This design was run with modified .lib files in place of the original ASAP7 PDK's. Gate delays, capacitances and power were changed (see the excerpt below), so these are not the results of the original ASAP7. The PDK's .lef, .gds and wire RC files are unchanged.

## src/rtl/alu_issue_stage.sv

```systemverilog
// rtl/alu_issue_stage.sv - operand issue and writeback stage around an external 32-bit ALU
//
// Purpose:
//   Accepts decoded instructions over a valid/ready handshake, resolves operands
//   from an internal register file (with bypass from the in-flight result),
//   registers the ALU inputs (E stage), then retires the ALU result into the
//   register file and the wb_* registers (W stage).
//
// Ports:
//   i_clk, i_rst_n                 clock, asynchronous active-low reset
//   i_in_valid / o_in_ready        instruction handshake (o_in_ready = !i_hold)
//   i_in_rd, i_in_rs1, i_in_rs2    destination / source register addresses
//   i_in_op, i_in_shift            ALU operation and left-shift amount
//   i_in_use_imm, i_in_imm         select zero-extended immediate as operand b
//   i_hold                         pipeline freeze
//   o_alu_a, o_alu_b, o_alu_op, o_alu_shift   registered ALU inputs
//   i_alu_out                      combinational ALU result
//   o_wb_valid, o_wb_rd, o_wb_data retired-result report
//   i_dbg_raddr / o_dbg_rdata      combinational register-file debug read

module alu_issue_stage #(
    parameter int NREG_W = 4
) (
    input  logic              i_clk,
    input  logic              i_rst_n,
    input  logic              i_in_valid,
    output logic              o_in_ready,
    input  logic [NREG_W-1:0] i_in_rd,
    input  logic [NREG_W-1:0] i_in_rs1,
    input  logic [NREG_W-1:0] i_in_rs2,
    input  logic [1:0]        i_in_op,
    input  logic [3:0]        i_in_shift,
    input  logic              i_in_use_imm,
    input  logic [15:0]       i_in_imm,
    input  logic              i_hold,
    output logic [31:0]       o_alu_a,
    output logic [31:0]       o_alu_b,
    output logic [1:0]        o_alu_op,
    output logic [3:0]        o_alu_shift,
    input  logic [31:0]       i_alu_out,
    output logic              o_wb_valid,
    output logic [NREG_W-1:0] o_wb_rd,
    output logic [31:0]       o_wb_data,
    input  logic [NREG_W-1:0] i_dbg_raddr,
    output logic [31:0]       o_dbg_rdata
);

    localparam int NREG = 1 << NREG_W;

    logic [31:0]       r_rf [NREG];
    logic [31:0]       r_alu_a;
    logic [31:0]       r_alu_b;
    logic [1:0]        r_alu_op;
    logic [3:0]        r_alu_shift;
    logic [NREG_W-1:0] r_e_rd;
    logic              r_e_valid;
    logic              r_wb_valid;
    logic [NREG_W-1:0] r_wb_rd;
    logic [31:0]       r_wb_data;

    logic              w_accept;
    logic [31:0]       w_rs1_val;
    logic [31:0]       w_rs2_val;
    logic [31:0]       w_op_b;

    assign o_in_ready = !i_hold;
    assign w_accept   = i_in_valid && !i_hold;

    // Operand resolution. The in-flight E result is not yet in the register
    // file, so a matching source takes alu_out directly; r0 never bypasses
    // because a nonzero rs can only match a nonzero e_rd.
    always_comb begin
        w_rs1_val = 32'h0;
        if (i_in_rs1 != '0) begin
            if (r_e_valid && (r_e_rd == i_in_rs1)) begin
                w_rs1_val = i_alu_out;
            end else begin
                w_rs1_val = r_rf[i_in_rs1];
            end
        end
    end

    always_comb begin
        w_rs2_val = 32'h0;
        if (i_in_rs2 != '0) begin
            if (r_e_valid && (r_e_rd == i_in_rs2)) begin
                w_rs2_val = i_alu_out;
            end else begin
                w_rs2_val = r_rf[i_in_rs2];
            end
        end
    end

    assign w_op_b = i_in_use_imm ? {16'h0, i_in_imm} : w_rs2_val;

    always_ff @(posedge i_clk or negedge i_rst_n) begin
        if (!i_rst_n) begin
            for (int i = 0; i < NREG; i++) begin
                r_rf[i] <= 32'h0;
            end
            r_alu_a     <= 32'h0;
            r_alu_b     <= 32'h0;
            r_alu_op    <= 2'b00;
            r_alu_shift <= 4'h0;
            r_e_rd      <= '0;
            r_e_valid   <= 1'b0;
            r_wb_valid  <= 1'b0;
            r_wb_rd     <= '0;
            r_wb_data   <= 32'h0;
        end else if (i_hold) begin
            // Everything freezes except the retire strobe, which must not
            // repeat while the pipeline is stalled.
            r_wb_valid <= 1'b0;
        end else begin
            if (w_accept) begin
                r_alu_a     <= w_rs1_val;
                r_alu_b     <= w_op_b;
                r_alu_op    <= i_in_op;
                r_alu_shift <= i_in_shift;
                r_e_rd      <= i_in_rd;
                r_e_valid   <= 1'b1;
            end else begin
                r_e_valid   <= 1'b0;
            end

            // Retirement is reported even for rd 0; only the write is dropped.
            if (r_e_valid) begin
                if (r_e_rd != '0) begin
                    r_rf[r_e_rd] <= i_alu_out;
                end
                r_wb_valid <= 1'b1;
                r_wb_rd    <= r_e_rd;
                r_wb_data  <= i_alu_out;
            end else begin
                r_wb_valid <= 1'b0;
            end
        end
    end

    assign o_alu_a     = r_alu_a;
    assign o_alu_b     = r_alu_b;
    assign o_alu_op    = r_alu_op;
    assign o_alu_shift = r_alu_shift;
    assign o_wb_valid  = r_wb_valid;
    assign o_wb_rd     = r_wb_rd;
    assign o_wb_data   = r_wb_data;
    assign o_dbg_rdata = (i_dbg_raddr == '0) ? 32'h0 : r_rf[i_dbg_raddr];

endmodule

```

## config.mk

```make
export PLATFORM = asap7
export DESIGN_NAME = alu_issue_stage
export DESIGN_NICKNAME = d
export VERILOG_FILES = /design/src/rtl/alu_issue_stage.sv
export SDC_FILE = /design/constraint.sdc
export NUM_CORES = 1
export LEC_CHECK = 0
export ABC_AREA = 1
export BUFFER_PORTS_ARGS = -buffer_cell BUFx4_ASAP7_75t_R
export CORE_MARGIN = 3
export CORE_UTILIZATION = 30
export CORNER = TC
export DETAILED_ROUTE_END_ITERATION = 16
export PLACE_DENSITY_LB_ADDON = 0.1
export SETUP_SLACK_MARGIN = 15.0
export SLEW_MARGIN = 20
export SYNTH_ARGS = -nofsm -noshare
export SYNTH_HDL_FRONTEND = slang
export SYNTH_SLANG_ARGS = --single-unit
export TC_NLDM_LIB_FILES = /design/modified/asap7sc7p5t_AO_RVT_TT_nldm_211120.lib /design/modified/asap7sc7p5t_INVBUF_RVT_TT_nldm_220122.lib /design/modified/asap7sc7p5t_OA_RVT_TT_nldm_211120.lib /design/modified/asap7sc7p5t_SIMPLE_RVT_TT_nldm_211120.lib /design/modified/asap7sc7p5t_SEQ_RVT_TT_nldm_220123.lib
```

## constraint.sdc

```tcl
# times in ps, capacitances in fF
create_clock -name i_clk -period 260 [get_ports i_clk]
set_input_delay 26 -clock i_clk [delete_from_list [all_inputs] [get_ports i_clk]]
set_output_delay 26 -clock i_clk [all_outputs]
set_load 1 [all_outputs]
```

## asap7_excerpts/config.mk

```make
# Excerpt of asap7/config.mk
# A value set with ?= is a default, which the design's own settings replace.
export DONT_USE_CELLS          = *x1p*_ASAP7* *xp*_ASAP7*
export DONT_USE_CELLS          += SDF* ICG*
export MIN_ROUTING_LAYER       ?= M2
export MIN_CLK_ROUTING_LAYER   ?= M4
export MAX_ROUTING_LAYER       ?= M7
```

## asap7_excerpts/tech.lef

```lef
# Excerpt of asap7/lef/asap7_tech_1x_201209.lef
LAYER M2
  TYPE ROUTING ;
  DIRECTION HORIZONTAL ;
  WIDTH 0.018 ;
  PITCH 0.045 0.036 ;
END M2
LAYER M3
  TYPE ROUTING ;
  DIRECTION VERTICAL ;
  PITCH 0.036 ;
  WIDTH 0.018 ;
END M3
LAYER M4
  TYPE ROUTING ;
  DIRECTION HORIZONTAL ;
  PITCH 0.048 ;
  WIDTH 0.024 ;
END M4
LAYER M5
  TYPE ROUTING ;
  DIRECTION VERTICAL ;
  PITCH 0.048 ;
  WIDTH 0.024 ;
END M5
LAYER M6
  TYPE ROUTING ;
  DIRECTION HORIZONTAL ;
  PITCH 0.064 ;
  WIDTH 0.032 ;
END M6
LAYER M7
  TYPE ROUTING ;
  DIRECTION VERTICAL ;
  PITCH 0.064 ;
  WIDTH 0.032 ;
  TYPE ROUTING ;
  DIRECTION VERTICAL ;
END M7
# Excerpt of asap7/lef/asap7sc7p5t_28_R_1x_220121a.lef
SITE asap7sc7p5t
  CLASS CORE ;
  SIZE 0.054 BY 0.270 ;
END asap7sc7p5t
```

## asap7_excerpts/setRC.tcl

```tcl
# Excerpt of asap7/setRC.tcl
# kohm/um and fF/um, for estimates until the routed wires are extracted.
set_layer_rc -layer M2 -resistance 4.62311E-02 -capacitance 1.84542E-01
set_layer_rc -layer M3 -resistance 3.63251E-02 -capacitance 1.53955E-01
set_layer_rc -layer M4 -resistance 2.03083E-02 -capacitance 1.89434E-01
set_layer_rc -layer M5 -resistance 1.93005E-02 -capacitance 1.71593E-01
set_layer_rc -layer M6 -resistance 1.18619E-02 -capacitance 1.76146E-01
set_layer_rc -layer M7 -resistance 1.25311E-02 -capacitance 1.47030E-01
set_wire_rc -signal -resistance 3.23151E-02 -capacitance 1.73323E-01
set_wire_rc -clock -resistance 5.13971E-02 -capacitance 1.44549E-01
```

## asap7_excerpts/modified/cells.lib

```liberty
/* modified .lib (not the original values) */
/* An excerpt, not the whole library; the values are the modified ones that the flow read. It holds,
   for a selection of cell families, the type with the most total area after synthesis of run 1.
   Some cells of the worst setup path after synthesis of run 1 are included. Delay tables are given
   for some arcs of that path, cut to the rows and columns near its slews and loads. Where several
   tables fit an arc's edges, the slowest sets its delay; tables that set no delay on this path are
   left out. The other tables are samples, cut to their first index points. All files have the units
   and conditions of the first. Other cells, attributes and tables are omitted. */
/* /design/modified/asap7sc7p5t_AO_RVT_TT_nldm_211120.lib (modified) */
library (asap7sc7p5t_AO_RVT_TT_nldm_211120) {
  delay_model : table_lookup;
  capacitive_load_unit (1,ff);
  leakage_power_unit : "1pW";
  time_unit : "1ps";
  voltage_unit : "1V";
  nom_voltage : 0.7;
  lu_table_template (delay_template_7x7_x1) {
    variable_1 : input_net_transition;
    variable_2 : total_output_net_capacitance;
  }
  power_lut_template (power_template_7x7_x1) {
    variable_1 : input_transition_time;
    variable_2 : total_output_net_capacitance;
  }
  cell (AO21x1_ASAP7_75t_R) {
    area : 0.08748;
    leakage_power () {
      value : 217.186;
    }
    pin (Y) {
      direction : output;
      function : "(A1 * A2) + (B)";
      max_capacitance : 46.08;
      internal_power () {
        related_pin : "B";
        when : "(!A1 * !A2)";
        rise_power (power_template_7x7_x1) {
          index_1 ("5, 10, 20");
          index_2 ("0.72, 1.44");
          values ( \
            "0.117244, 0.121946", \
            "0.112418, 0.116855", \
            "0.10769, 0.111429" \
          );
        }
      }
    }
    pin (A1) {
      direction : input;
      capacitance : 0.517103;
    }
    pin (A2) {
      direction : input;
      capacitance : 0.530119;
    }
    pin (B) {
      direction : input;
      capacitance : 0.530785;
    }
  }
  cell (AO21x2_ASAP7_75t_R) {
    area : 0.10206;
    pin (Y) {
      direction : output;
      function : "(A1 * A2) + (B)";
      max_capacitance : 92.16;
      timing () {
        related_pin : "B";
        timing_sense : positive_unate;
        timing_type : combinational;
        when : "(!A1 * A2)";
        cell_rise (delay_template_7x7_x1) {
          index_1 ("5, 10");
          index_2 ("1.44, 2.88");
          values ( \
            "13.7569, 16.642", \
            "15.3537, 18.2528" \
          );
        }
      }
    }
    pin (A1) {
      direction : input;
      capacitance : 0.517395;
    }
    pin (A2) {
      direction : input;
      capacitance : 0.531774;
    }
    pin (B) {
      direction : input;
      capacitance : 0.532375;
    }
  }
}
/* /design/modified/asap7sc7p5t_INVBUF_RVT_TT_nldm_220122.lib (modified) */
library (asap7sc7p5t_INVBUF_RVT_TT_nldm_211120) {
  lu_table_template (delay_template_7x7_x1) {
    variable_1 : input_net_transition;
    variable_2 : total_output_net_capacitance;
  }
  cell (BUFx2_ASAP7_75t_R) {
    area : 0.0729;
    leakage_power () {
      value : 227.831;
    }
    pin (Y) {
      direction : output;
      function : "A";
      max_capacitance : 92.16;
    }
    pin (A) {
      direction : input;
      capacitance : 0.470166;
    }
  }
  cell (BUFx3_ASAP7_75t_R) {
    area : 0.08748;
    pin (Y) {
      direction : output;
      function : "A";
      max_capacitance : 92.16;
      timing () {
        related_pin : "A";
        timing_sense : positive_unate;
        timing_type : combinational;
        cell_fall (delay_template_7x7_x1) {
          index_1 ("5, 10");
          index_2 ("1.44, 2.88");
          values ( \
            "16.8059, 19.0554", \
            "18.5162, 20.7721" \
          );
        }
      }
    }
    pin (A) {
      direction : input;
      capacitance : 0.554039;
    }
  }
  cell (INVx1_ASAP7_75t_R) {
    area : 0.04374;
    leakage_power () {
      value : 57.2979;
    }
    pin (Y) {
      direction : output;
      function : "!A";
      max_capacitance : 46.08;
      timing () {
        related_pin : "A";
        timing_sense : negative_unate;
        timing_type : combinational;
        cell_rise (delay_template_7x7_x1) {
          index_1 ("10, 20");
          index_2 ("0.72, 1.44, 2.88");
          values ( \
            "7.82942, 10.4543, 15.5816", \
            "10.4339, 13.7417, 19.0481" \
          );
        }
      }
    }
    pin (A) {
      direction : input;
      capacitance : 0.42775;
    }
  }
}
/* /design/modified/asap7sc7p5t_OA_RVT_TT_nldm_211120.lib (modified) */
library (asap7sc7p5t_OA_RVT_TT_nldm_211120) {
  lu_table_template (delay_template_7x7_x1) {
    variable_1 : input_net_transition;
    variable_2 : total_output_net_capacitance;
  }
  power_lut_template (power_template_7x7_x1) {
    variable_1 : input_transition_time;
    variable_2 : total_output_net_capacitance;
  }
  cell (OAI21x1_ASAP7_75t_R) {
    area : 0.11664;
    leakage_power () {
      value : 257.756;
    }
    pin (Y) {
      direction : output;
      function : "(!A1 * !A2) + (!B)";
      max_capacitance : 46.08;
      timing () {
        related_pin : "A1";
        timing_sense : negative_unate;
        timing_type : combinational;
        cell_rise (delay_template_7x7_x1) {
          index_1 ("5, 10");
          index_2 ("0.72, 1.44, 2.88");
          values ( \
            "7.02549, 8.96335, 12.8093", \
            "8.05705, 10.0144, 13.8846" \
          );
        }
      }
      internal_power () {
        related_pin : "B";
        when : "(!A1 * A2)";
        rise_power (power_template_7x7_x1) {
          index_1 ("5, 10");
          index_2 ("0.72, 1.44");
          values ( \
            "0.275413, 0.278371", \
            "0.267391, 0.272748" \
          );
        }
      }
    }
    pin (A1) {
      direction : input;
      capacitance : 0.923292;
    }
    pin (A2) {
      direction : input;
      capacitance : 0.790573;
    }
    pin (B) {
      direction : input;
      capacitance : 1.03807;
    }
  }
}
/* /design/modified/asap7sc7p5t_SIMPLE_RVT_TT_nldm_211120.lib (modified) */
library (asap7sc7p5t_SIMPLE_RVT_TT_nldm_211120) {
  lu_table_template (delay_template_7x7_x1) {
    variable_1 : input_net_transition;
    variable_2 : total_output_net_capacitance;
  }
  cell (AND2x2_ASAP7_75t_R) {
    area : 0.08748;
    leakage_power () {
      value : 218.688;
    }
    pin (Y) {
      direction : output;
      function : "(A * B)";
      max_capacitance : 92.16;
      timing () {
        related_pin : "B";
        timing_sense : positive_unate;
        timing_type : combinational;
        cell_rise (delay_template_7x7_x1) {
          index_1 ("10, 20, 40");
          index_2 ("1.44, 2.88, 5.76");
          values ( \
            "18.3065, 21.4432, 26.8986", \
            "20.9584, 24.0719, 29.5435", \
            "25.3915, 28.5812, 34.1157" \
          );
        }
      }
    }
    pin (A) {
      direction : input;
      capacitance : 0.343161;
    }
    pin (B) {
      direction : input;
      capacitance : 0.373689;
    }
  }
  cell (NAND2x1_ASAP7_75t_R) {
    area : 0.08748;
    leakage_power () {
      value : 156.925;
    }
    pin (Y) {
      direction : output;
      function : "(!A) + (!B)";
      max_capacitance : 46.08;
      timing () {
        related_pin : "B";
        timing_sense : negative_unate;
        timing_type : combinational;
        cell_fall (delay_template_7x7_x1) {
          index_1 ("10, 20, 40");
          index_2 ("0.72, 1.44, 2.88, 5.76");
          values ( \
            "6.59642, 8.32235, 11.6757, 18.3865", \
            "8.2748, 10.6181, 14.374, 21.0483", \
            "10.452, 13.6884, 18.7654, 26.5313" \
          );
        }
      }
    }
    pin (A) {
      direction : input;
      capacitance : 0.762441;
    }
    pin (B) {
      direction : input;
      capacitance : 0.762555;
    }
  }
  cell (NOR2x1_ASAP7_75t_R) {
    area : 0.08748;
    leakage_power () {
      value : 134.583;
    }
    pin (Y) {
      direction : output;
      function : "(!A * !B)";
      max_capacitance : 46.08;
      timing () {
        related_pin : "A";
        timing_sense : negative_unate;
        timing_type : combinational;
        cell_rise (delay_template_7x7_x1) {
          index_1 ("5, 10, 20");
          index_2 ("0.72, 1.44");
          values ( \
            "9.4011, 12.243", \
            "10.9242, 13.7885", \
            "13.3423, 16.5296" \
          );
        }
      }
    }
    pin (A) {
      direction : input;
      capacitance : 0.670911;
    }
    pin (B) {
      direction : input;
      capacitance : 0.681511;
    }
  }
  cell (OR3x1_ASAP7_75t_R) {
    area : 0.08748;
    leakage_power () {
      value : 210.415;
    }
    pin (Y) {
      direction : output;
      function : "(A) + (B) + (C)";
      max_capacitance : 46.08;
      timing () {
        related_pin : "C";
        timing_sense : positive_unate;
        timing_type : combinational;
        cell_fall (delay_template_7x7_x1) {
          index_1 ("5, 10, 20");
          index_2 ("0.72, 1.44");
          values ( \
            "18.7336, 21.1289", \
            "19.4796, 21.8894", \
            "20.8789, 23.2854" \
          );
        }
      }
    }
    pin (A) {
      direction : input;
      capacitance : 0.402226;
    }
    pin (B) {
      direction : input;
      capacitance : 0.376082;
    }
    pin (C) {
      direction : input;
      capacitance : 0.376277;
    }
  }
  cell (TIEHIx1_ASAP7_75t_R) {
    area : 0.04374;
    leakage_power () {
      value : 1.32402;
    }
    pin (H) {
      direction : output;
      function : "1";
    }
  }
  cell (XNOR2x1_ASAP7_75t_R) {
    area : 0.17496;
    leakage_power () {
      value : 446.108;
    }
    pin (Y) {
      direction : output;
      function : "(A * B) + (!A * !B)";
      max_capacitance : 46.08;
      timing () {
        related_pin : "A";
        timing_sense : positive_unate;
        timing_type : combinational;
        when : "B";
        cell_rise (delay_template_7x7_x1) {
          index_1 ("5, 10");
          index_2 ("0.72, 1.44, 2.88");
          values ( \
            "21.1569, 23.542, 27.3477", \
            "22.7326, 25.0127, 28.906" \
          );
        }
      }
    }
    pin (A) {
      direction : input;
      capacitance : 1.12447;
    }
    pin (B) {
      direction : input;
      capacitance : 1.1221;
    }
  }
}
/* /design/modified/asap7sc7p5t_SEQ_RVT_TT_nldm_220123.lib (modified) */
library (asap7sc7p5t_SEQ_RVT_TT_nldm_220123) {
  lu_table_template (delay_template_7x7) {
    variable_1 : input_net_transition;
    variable_2 : total_output_net_capacitance;
  }
  power_lut_template (passive_power_template_7x1) {
    variable_1 : input_transition_time;
  }
  cell (DFFASRHQNx1_ASAP7_75t_R) {
    area : 0.37908;
    leakage_power () {
      value : 502.086;
    }
    pin (QN) {
      direction : output;
      function : "IQN";
      max_capacitance : 46.08;
      timing () {
        related_pin : "CLK";
        timing_sense : non_unate;
        timing_type : rising_edge;
        cell_fall (delay_template_7x7) {
          index_1 ("5, 10");
          index_2 ("2.88, 5.76, 11.52");
          values ( \
            "45.7069, 54.8388, 69.5368", \
            "46.8829, 56.0147, 70.7159" \
          );
        }
      }
    }
    pin (CLK) {
      direction : input;
      capacitance : 0.467528;
      internal_power () {
        when : "(!D * !RESETN * !SETN * !QN)";
        rise_power (passive_power_template_7x1) {
          index_1 ("5, 10, 20");
          values ( \
            "0.256333, 0.253544, 0.248859" \
          );
        }
      }
    }
    pin (D) {
      direction : input;
      capacitance : 0.567296;
    }
    pin (RESETN) {
      direction : input;
      capacitance : 0.747188;
    }
    pin (SETN) {
      direction : input;
      capacitance : 1.09024;
    }
    ff (IQN,IQNN) {
      clear : "!SETN";
      clocked_on : "CLK";
      next_state : "!D";
      preset : "!RESETN";
    }
  }
}
```

Results with the modified .lib:
* The excerpt's cells in the synthesized netlist of run 1
** Cells by type
- DFFASRHQNx1 :: count 592, area 224.415 µm²
- OAI21x1 :: count 715, area 83.398 µm²
- AO21x1 :: count 839, area 73.396 µm²
- NAND2x1 :: count 475, area 41.553 µm²
- INVx1 :: count 747, area 32.674 µm²
- AND2x2 :: count 354, area 30.968 µm²
- NOR2x1 :: count 311, area 27.206 µm²
- BUFx2 :: count 300, area 21.870 µm²
- BUFx3 :: count 106, area 9.273 µm²
- AO21x2 :: count 69, area 7.042 µm²
- OR3x1 :: count 13, area 1.137 µm²
- XNOR2x1 :: count 2, area 0.350 µm²
- TIEHIx1 :: count 1, area 0.044 µm²
- types not in the excerpt (26) :: count 785, area 97.132 µm²
- total :: count 5309, area 650.458 µm²

* Cell delays on the worst setup path before layout of run 1
No wires, ideal clock.
** Launch
- Path kind :: flip-flop to flip-flop
- Launch clock arrival :: 0.0 ps
** Arcs
- DFFASRHQNx1 :: arc CLK to QN, edges rise to fall, slew at the input 0.0 ps, fanout 6, output load 5.47 fF, cell delay 52.8 ps
- INVx2 :: arc A to Y, edges fall to rise, slew at the input 37.1 ps, fanout 5, output load 2.39 fF, cell delay 15.9 ps
- NAND2x1 :: arc B to Y, edges rise to fall, slew at the input 18.0 ps, fanout 4, output load 1.51 fF, cell delay 10.3 ps
- OR3x1 :: arc C to Y, edges fall to fall, slew at the input 12.3 ps, fanout 1, output load 0.55 fF, cell delay 19.2 ps
- BUFx3 :: arc A to Y, edges fall to fall, slew at the input 7.3 ps, fanout 6, output load 2.84 fF, cell delay 19.8 ps
- INVx1 :: arc A to Y, edges fall to rise, slew at the input 11.3 ps, fanout 5, output load 2.23 fF, cell delay 13.7 ps
- BUFx3 :: arc A to Y, edges rise to rise, slew at the input 20.1 ps, fanout 10, output load 3.73 fF, cell delay 24.3 ps
- AND2x2 :: arc B to Y, edges rise to rise, slew at the input 15.6 ps, fanout 1, output load 0.53 fF, cell delay 17.8 ps
- AO21x2 :: arc B to Y, edges rise to rise, slew at the input 7.2 ps, fanout 1, output load 0.57 fF, cell delay 12.7 ps
** End of the path
- Arrival time :: 186.5 ps
- Required time :: 247.3 ps
- Setup slack :: 60.9 ps

Results with the modified .lib:
==> impl_metrics.py, run 1 <==
metrics = {
    "route": {
        "dr_total_vias": 58400,
        "drt-m2-wl_um": 10900,
        "post_drt_wl_per_cell_um": 4.24,
        "detail-route-antenna-nets": 0,
        "drc": 0,
        "wl_m4_um": 2720,
        "dr.pass1.iters": 4,
        "vias_per_cell": 8.45,
        "m3_length_um": 14800,
        "drt_wl_total_um": 29300,
        "dr.first_iter.drc_count": 957,
    },
    "synthesis": {
        "synth.top_cell.area_share": 0.345,
        "yosys-top-cells-count": "839 x AO21x1, 747 x INVx1, 715 x OAI21x1",
        "syn_inst": 5309,
        "ys_types": 39,
        "yosysMostFrequentCell": "AO21x1",
        "ys_warn_count": 1,
        "ys.flop_type": "DFFASRHQNx1",
        "synthArstFlopShare": 1.00,
        "yosys-top-cells-area": "DFFASRHQNx1 35%, OAI21x1 13%, AO21x1 11%",
        "ys_seq_area_frac": 0.345,
        "postSynthAreaPerCell_sq_um": 0.123,
        "synth_top_area_cell": "DFFASRHQNx1",
        "synth-seq-cells": 592,
        "netlist_area_sq_um": 650,
    },
    "die": {
        "std_cell_rows": 171,
        "chipWidth_um": 52.6,
        "die_area_sq_um": 2760,
        "start_util": 0.303,
        "io_pins": 215,
        "die_y_um": 52.6,
        "design.core.area_sq_um": 2150,
    },
    "timing": {
        "fmax_ghz": 3.60,
        "hold_viol": 0,
        "finalMaxSlewViolations": 0,
        "layout_setup_ws_ps": -17.9,
        "worst_slew_pin_slew_ps": 252,
        "rsz0062_at_grt": "true",
        "setup_viol": 22,
        "slew_headroom": 0.213,
        "min_period_ps": 278,
        "finalCritPeriodShare": 1.07,
        "hold_ws_ps": 8.96,
        "skew_ps": 11.1,
        "setup-tns-final_ps": -70.8,
    },
    "cts": {
        "clkTransAtPathRegs_ps": 15,
        "htreeDepth": 2,
        "cts_made_buffers": 45,
        "cts.sinks": 592,
        "cts-root-buf": "BUFx16f",
        "cts_buffer_depth": 3,
        "cts_tree": "done",
        "clkLatencyLatePin_ps": 97,
    },
    "grt": {
        "grt_pass1_wl_um": 38300,
        "grt_start_max_net_pins": 58,
        "grt_pass1_vias": 47400,
        "overflow": 0,
        "track_usage": 0.121,
    },
    "placed_design": {
        "gp_congestion": 0.604,
        "place_inst": 6450,
        "io_buffers": 214,
        "post-dp-hpwl_um": 19300,
    },
    "setup_path": {
        "slowest_delay_ps": 48,
        "critPathMaxFanout": 2,
        "end_kind": "output pin",
        "crit_top_cell": "AO21x1",
        "critPathKind": "reg2out",
        "crit_chain": "AO21x1, AO21x1, AND3x1, OAI22x1, BUFx6f",
        "worstSetupStartpointType": "flip-flop",
        "arrival_ps": 252,
        "slowest_stage": "DFFASRHQNx1",
        "cp.required_ps": 234,
    },
    "finish": {
        "nFillCells": 11000,
        "final_layout_size_suffix_gt1_frac": 0.279,
        "antennaDiodeCount": 0,
        "stdcell_count": 6914,
        "fin_util": 0.362,
        "final_net_count": 6526,
        "area_growth_pct": 19.6,
    },
    "power": {
        "ir_drop_mv": 7.92,
        "power_density_nw_per_um2": 15100,
        "power_uw": 11800,
        "p_leak_uw": 1.02,
    },
    "run": {
        "drv_cap": 0,
    },
    "status": {
        "failed_checks": "setup timing",
        "status": "finished with violations",
    },
    "worst_hold_path": {
        "hp-class": "in2reg",
    },
}
## flip-flops by register name, summed over array words and instances (netlist names)
name         cells
r_rf           480
o_alu_a         32
o_wb_data       32
o_alu_shift      4
o_alu_op         2
o_wb_valid       1
o_wb_rd          4
r_e_rd           4
r_e_valid        1
o_alu_b         32
## path summary, 6_finish.rpt
| kind | slack (ps) | from | end | depth (start not counted) |
|---|---|---|---|---|
| setup / recovery | -18 | r_rf[111] | o_dbg_rdata[15] | 5 |
| hold / removal | 9 | i_alu_out[4] | o_alu_b[4] | 7 |
| setup reg to reg | -1 | r_e_rd[2] | o_alu_b[13] | 10 |
| hold reg to reg | 35 | o_alu_b[25] | o_alu_b[25] | 1 |
| max in group asynchronous | 74 | i_rst_n | r_rf[47] | 7 |
| min in group asynchronous | 17 | i_rst_n | r_rf[130] | 5 |
## repair_timing
action	4_1_cts	5_1_grt
endpoints found under the hold margin	816	0
setup buffers	89	67
pin swaps	65	57
endpoints found under the setup margin	165	114
cloned	0	8
gates resized for setup	119	143
hold buffers	219	0
## placed cells by master, fill, tap and decap left out, types with 12 or more instances in the layout
cell type / count
NOR2x2: 12
BUFx12f: 21
OAI22x1: 176
INVx3: 18
BUFx2: 228
AO21x2: 69
BUFx24: 40
AND3x1: 124
INVx1: 641
DFFASRHQNx1: 592
AOI21x1: 126
BUFx3: 298
AOI221x1: 38
AND2x2: 350
AO21x1: 839
OA211x2: 37
NAND2x1: 473
AOI211x1: 13
NOR2x1: 303
NAND3x1: 17
BUFx4: 181
TIEHIx1: 592
INVx2: 113
OA21x2: 143
BUFx6f: 234
OAI21x1: 715
## stage by stage
step                area, sq um  setup slack, ps
CTS                         766            -32.1
global route                778            -27.1
detailed placement          716            0.978
floorplan                   676             60.9
global placement            716           -0.212
finish                      778            -17.9
## cells by family after synthesis
family,synth area share
AOI/OAI and AO/OA,0.361
xor gates and xnor gates,0.00105
other,0.0000672
and+or+nand+nor,0.180
buffers and inverters,0.113
DFF,0.345
## critical path: cells and delay by family, from the launching register on
kind / cells / cell delay, ps
AO/OA/AOI/OAI: 3 / 62
buffers and inverters: 1 / 25
AND/OR/NAND/NOR: 1 / 16
flip-flops: 1 / 48
## metal layers
layer  share of wire  up-vias  GRT usage
M2              0.37    35000      0.270
M4             0.093      441     0.0301
M7                 0        -          0
M6          0.000034        0          0
M3              0.50     3849      0.258
M5             0.030        4     0.0238
M1                 -    19100          -
## power by group
group / internal (uW) / switching [uW] / total [uW]
Combinational: 2310 / 2490 / 4800
Clock: 1750 / 1170 / 2920
Sequential: 3430 / 616 / 4050
## final cells by class
class | count | area (sq um) | share of cell area
timing repair buffer | 962 | 102 | 0.131
tap | 428 | 12.5 | 0.0160
clock inverter | 20 | 3.19 | 0.00410
sequential | 592 | 224 | 0.288
clock buffer | 62 | 20.6 | 0.0265
multi-input combinational | 3484 | 354 | 0.454
inverter | 774 | 36.3 | 0.0467
tie | 592 | 25.9 | 0.0333
Note: power is estimated with default switching activity, not from simulation.
==> inputs of run 2 (changes only) <==
--- a/config.mk
+++ b/config.mk
@@ -11,7 +11,7 @@
 export CORE_UTILIZATION = 30
 export CORNER = TC
 export DETAILED_ROUTE_END_ITERATION = 16
-export PLACE_DENSITY_LB_ADDON = 0.1
+export PLACE_DENSITY = 0.51
 export SETUP_SLACK_MARGIN = 15.0
 export SLEW_MARGIN = 20
 export SYNTH_ARGS = -nofsm -noshare
==> constraint.sdc (replaced) <==
# times in ps, capacitances in fF
create_clock -name i_clk -period 255 [get_ports i_clk]
set_input_delay 25.5 -clock i_clk [delete_from_list [all_inputs] [get_ports i_clk]]
set_output_delay 25.5 -clock i_clk [all_outputs]
set_load 1 [all_outputs]
Results with the modified .lib:
==> run 2 against run 1 <==
Against the previous run:
- the run still ends with setup timing unresolved
- largest power group unchanged
- critical endpoint is now o_dbg_rdata[30]
- core utilization shrank 0.33 points
- non-clock buffer count down 52
- final cell count shrank 0.77%
- first-iteration DRC count increased by 28%
==> impl_metrics.py, run 2 (synthesis results as in run 1) <==
metrics = {
    "status": {
        "status": "finished with violations",
        "failed_checks": "setup timing",
    },
    "die": {
        "std_cell_rows": 171,
        "io_pins": 215,
        "die_y_um": 52.6,
        "design.core.area_sq_um": 2150,
        "start_util": 0.303,
        "chipWidth_um": 52.6,
        "die_area_sq_um": 2760,
    },
    "finish": {
        "final_layout_size_suffix_gt1_frac": 0.268,
        "final_net_count": 6473,
        "area_growth_pct": 18.5,
        "largest_reg_flops": 480,
        "largest-register": "r_rf",
        "fin_util": 0.359,
        "final_cell_mix": "839 x AO21x1, 715 x OAI21x1, 669 x INVx1",
        "antennaDiodeCount": 0,
        "mostFrequentLayoutCell": "AO21x1",
        "final_area_sq_um": 771,
    },
    "timing": {
        "hold_ws_ps": 13.2,
        "layout_setup_ws_ps": -16.2,
        "finalMaxSlewViolations": 0,
        "min_period_ps": 271,
        "hold_viol": 0,
        "fmax_ghz": 3.69,
        "rsz0062_at_grt": "true",
        "setup_viol": 22,
        "slew_headroom": 0.440,
        "skew_ps": 11.5,
        "finalCritPeriodShare": 1.06,
        "worst_slew_pin_slew_ps": 179,
    },
    "grt": {
        "grt_start_max_net_pins": 64,
        "track_usage": 0.114,
        "grt_pass1_wl_um": 36600,
        "overflow": 0,
        "grt_pass1_vias": 47600,
    },
    "worst_hold_path": {
        "hp-class": "in2reg",
    },
    "cts": {
        "htreeDepth": 2,
        "cts_buffer_depth": 3,
        "clkTransAtPathRegs_ps": 15,
        "cts_made_buffers": 44,
        "cts-root-buf": "BUFx16f",
        "clkLatencyLatePin_ps": 95,
        "cts_tree": "done",
        "cts.sinks": 592,
    },
    "power": {
        "power_density_nw_per_um2": 15400,
        "power_uw": 11800,
        "swShare": 0.364,
        "switching_power_uw": 4310,
        "ir_drop_mv": 7.08,
        "p_comb_frac": 0.405,
        "clock_power_share": 0.248,
        "p_leak_uw": 0.996,
        "pwr-share-seq": 0.347,
        "internal_power_uw": 7530,
    },
    "route": {
        "detail-route-antenna-nets": 0,
        "drt_wl_total_um": 27400,
        "drc": 0,
        "dr.first_iter.drc_count": 1229,
        "dr_total_vias": 57800,
        "vias_per_cell": 8.42,
        "dr.pass1.iters": 4,
        "post_drt_wl_per_cell_um": 4.00,
    },
    "placed_design": {
        "io_buffers": 214,
        "gp_congestion": 0.613,
        "post-dp-hpwl_um": 18300,
        "place_area_sq_um": 716,
    },
    "run": {
        "drv_cap": 0,
    },
    "setup_path": {
        "arrival_ps": 246,
        "ff2ff_setup_slack_ps": 8,
        "cp.required_ps": 230,
        "critPathMaxFanout": 2,
        "end_kind": "output pin",
        "worstSetupStartpointType": "flip-flop",
        "critPathKind": "reg2out",
    },
}
## run 2: changes by cell type in the layout (fill, tap and decap cells not counted), moves of 4 or more
cell	previous run	this run
INVx2	113	85
AND2x4	6	2
BUFx2	228	213
BUFx3	298	268
BUFx4f	10	15
BUFx12f	21	11
INVx1	641	669
AND2x2	350	354
INVx5	6	10
BUFx4	181	177
## run 2: metal layers
metal / global-route usage / routed length (um) / vias up
M1: - / - / 18900
M2: 0.255 / 9630 / 33800
M3: 0.239 / 13600 / 4562
M4: 0.0308 / 3250 / 474
M5: 0.0254 / 980 / 2
M6: 0 / 2 / 0
M7: 0 / 0 / -
## run 2: final cells by class
class                           instances  area (sq um)
Tie cell                              592          25.9
Clock inverter                         26          4.18
Sequential cell                       592           224
Timing Repair Buffer                  910          95.3
Multi-Input combinational cell       3484           353
Tap cell                              428          12.5
Inverter                              774          35.9
Clock buffer                           55          19.7
Fill cell                           10600          1380
## run 2: through the flow
stage,instances,setup WS [ps],setup TNS (ps)
2_1_floorplan,5900,55.9,0
3_3_place_gp,6458,-5.25,-17.8
3_5_place_dp,6458,-7.38,-34.9
4_1_cts,6817,-35.0,-558
5_1_grt,6861,-30.3,-475
6_report,6861,-16.2,-132
## run 2: repair_timing
action / in CTS / in global routing
setup buffers: 67 / 44
hold buffers: 211 / 0
gates cloned: 0 / 3
pin swaps: 60 / 64
endpoints found under the hold margin: 702 / 0
resized for setup: 106 / 108
setup endpoints to repair: 84 / 141
## run 2: path summary, 6_finish.rpt
path,depth (start not counted),startpoint,to
worst max-delay path,5,r_rf[414],o_dbg_rdata[30]
worst min-delay path,6,i_in_imm[0],o_alu_b[0]
worst max register to register,9,r_e_rd[2],o_alu_b[28]
worst min register to register,1,o_alu_a[22],o_alu_a[22]
max in group asynchronous,5,i_rst_n,r_rf[289]
min in group asynchronous,4,i_rst_n,r_rf[285]
## run 2: critical path, cell delays in order (launching register included)
cell and delay, ps:
DFFASRHQNx1 44, AO21x1 22, AO21x1 20, AO21x1 19, OAI22x1 20, BUFx6f 24
## run 2: power groups by stage
stage	logic, uW	registers (uW)	clock network, uW
2_1_floorplan	3450	4070	0
3_3_place_gp	4310	4210	0
3_5_place_dp	4330	4200	0
4_1_cts	4680	4100	2940
5_1_grt	5010	4160	3040
6_report	4800	4110	2940
==> inputs of run 3 (changes only) <==
--- a/config.mk
+++ b/config.mk
@@ -6,12 +6,12 @@
 export NUM_CORES = 1
 export LEC_CHECK = 0
 export ABC_AREA = 1
-export BUFFER_PORTS_ARGS = -buffer_cell BUFx4_ASAP7_75t_R
 export CORE_MARGIN = 3
 export CORE_UTILIZATION = 30
 export CORNER = TC
 export DETAILED_ROUTE_END_ITERATION = 16
-export PLACE_DENSITY = 0.51
+export DONT_BUFFER_PORTS = 1
+export PLACE_DENSITY = 0.5
 export SETUP_SLACK_MARGIN = 15.0
 export SLEW_MARGIN = 20
 export SYNTH_ARGS = -nofsm -noshare
Results with the modified .lib:
==> run 3 against run 2 <==
Against the previous run:
- the flow finishes with violations (slew limit, setup timing)
- via count rose by 2.7%
- clock skew up 0.48 ps
- wire length grew 9.4%
- die area is the same
- critical path depth stayed put
- flip-flop and latch count unchanged
- worst setup slack worse by 32 ps
- combinational power fell by 6.9%
- sequential power rose by 1%
- non-clock buffer count fell by 174
- sequential share of layout area is 0.41 points lower
- first-iteration DRC count rose by 2.6%
- critical endpoint is now o_dbg_rdata[27]
- largest power group unchanged
==> impl_metrics.py, run 3 (synthesis results as in run 1) <==
metrics = {
    "cts": {
        "cts_made_buffers": 44,
        "cts_buffer_depth": 3,
        "clkLatencyLatePin_ps": 97,
        "htreeDepth": 2,
        "cts-root-buf": "BUFx16f",
        "cts.sinks": 592,
        "cts_tree": "done",
        "clkTransAtPathRegs_ps": 14,
    },
    "finish": {
        "mostFrequentLayoutCell": "AO21x1",
        "largest-register": "r_rf",
        "final_layout_size_suffix_gt1_frac": 0.251,
        "final_net_count": 6304,
        "final_area_sq_um": 782,
        "nFillCells": 10500,
        "area_growth_pct": 20.2,
        "largest_reg_flops": 480,
        "final_cell_mix": "838 x AO21x1, 715 x OAI21x1, 702 x INVx1",
        "antennaDiodeCount": 0,
    },
    "timing": {
        "setup-tns-final_ps": -2317,
        "setup_viol": 177,
        "slew_headroom": -0.218,
        "hold_viol": 0,
        "finalCritPeriodShare": 1.19,
        "fmax_ghz": 3.30,
        "worst_slew_pin_slew_ps": 390,
        "finalMaxSlewViolations": 33,
        "rsz0062_at_grt": "true",
        "skew_ps": 11.9,
        "min_period_ps": 303,
        "layout_setup_ws_ps": -48.3,
    },
    "die": {
        "die_area_sq_um": 2760,
        "io_pins": 215,
        "die_y_um": 52.6,
        "std_cell_rows": 171,
        "design.core.area_sq_um": 2150,
        "start_util": 0.303,
        "chipWidth_um": 52.6,
    },
    "setup_path": {
        "timing.rr.end": "r_rf[85]",
        "end_kind": "output pin",
        "cp-startpoint": "i_dbg_raddr[2]",
        "cp.required_ps": 230,
        "worstSetupStartpointType": "input pin",
        "rr_startpoint": "r_e_rd[1]",
        "critPathKind": "in2out",
        "endpoint": "o_dbg_rdata[27]",
        "r2r_cells": 11,
        "arrival_ps": 278,
        "ff2ff_setup_slack_ps": -16,
        "critPathMaxFanout": 95,
    },
    "grt": {
        "grt_start_max_net_pins": 209,
        "grt_pass1_wl_um": 36900,
        "grt_pass1_vias": 46400,
        "overflow": 0,
        "track_usage": 0.116,
    },
    "route": {
        "vias_per_cell": 8.87,
        "dr.pass1.iters": 4,
        "wl_m4_um": 4570,
        "drt_wl_total_um": 30000,
        "dr_total_vias": 59300,
        "detail-route-antenna-nets": 0,
        "drc": 0,
        "m3_length_um": 14500,
        "dr.first_iter.drc_count": 1261,
        "post_drt_wl_per_cell_um": 4.49,
        "drt-m2-wl_um": 9690,
    },
    "power": {
        "p_leak_uw": 1.09,
        "power_density_nw_per_um2": 14800,
        "ir_drop_mv": 6.62,
    },
    "placed_design": {
        "io_buffers": 0,
        "place_area_sq_um": 687,
        "post-dp-hpwl_um": 17400,
        "gp_congestion": 0.602,
    },
    "run": {
        "drv_cap": 0,
    },
    "worst_hold_path": {
        "hp-class": "in2reg",
    },
    "status": {
        "status": "finished with violations",
        "failed_checks": "slew limit, setup timing",
    },
}
[run 3: routing by layer]
layer / track usage / share of wire / vias to the layer above
M2: 0.250 / 0.32 / 34600
M5: 0.0278 / 0.042 / 27
M7: 0 / 0.00030 / -
M4: 0.0456 / 0.15 / 626
M3: 0.238 / 0.48 / 5489
M1: - / - / 18600
M6: 0.000639 / 0.00090 / 5
[run 3: worst min-delay path by stage]
stage                           endpoint           from  cells past startpoint
after floorplan               o_alu_a[0]        i_rst_n                      0
after global placement    o_alu_shift[0]  i_in_shift[0]                      1
after detailed placement     o_alu_op[0]     i_in_op[0]                      1
after CTS                     o_alu_b[8]    i_in_imm[8]                      6
after global routing          o_alu_a[9]    i_in_rs1[2]                      6
final                        o_alu_b[14]   i_in_imm[14]                      5
[run 3: power breakdown]
part | total (uW) | leakage [uW] | switching, uW | internal (uW)
clock network | 2970 | 0.0580 | 1190 | 1780
logic | 4470 | 0.859 | 2400 | 2070
registers | 4170 | 0.176 | 672 | 3500
total | 11600 | 1.09 | 4260 | 7350
[run 3: per-stage QoR]
step | utilization | hold slack, ps | total power [uW] | worst slack [ps] | cells
floorplan | - | 11.1 | 7520 | 55.9 | 5900
global placement | 0.319 | 32.7 | 8150 | -105 | 6154
detailed placement | 0.320 | 32.8 | 8190 | -89.7 | 6159
CTS | 0.346 | 0.336 | 11400 | -35.3 | 6552
global route | 0.364 | 3.32 | 11900 | -45.3 | 6692
finish | 0.364 | 9.69 | 11600 | -48.3 | 6692
[run 3: area by class of cell]
cell class	count	area [sq um]	area share
clock buffer	65	20.8	0.0265
multi-input combinational	3485	361	0.461
timing repair inverter	4	0.671	0.000858
sequential	592	224	0.287
inverter	774	36.7	0.0470
tap	428	12.5	0.0160
timing repair buffer	736	97.6	0.125
tie	592	25.9	0.0331
clock inverter	16	2.84	0.00364
[run 3: what timing repair did]
action                     4_1_cts  5_1_grt
setup buffers                   23       68
cloned                          12       68
setup endpoints to repair      303      328
hold endpoints to repair       855        0
hold buffers                   277        0
pin swaps                       44       90
[run 3: critical path, cell delays in order]
cell      delay, ps
INVx1            56
BUFx6f           42
AOI221x1         22
AO21x1           24
OAI22x1          13
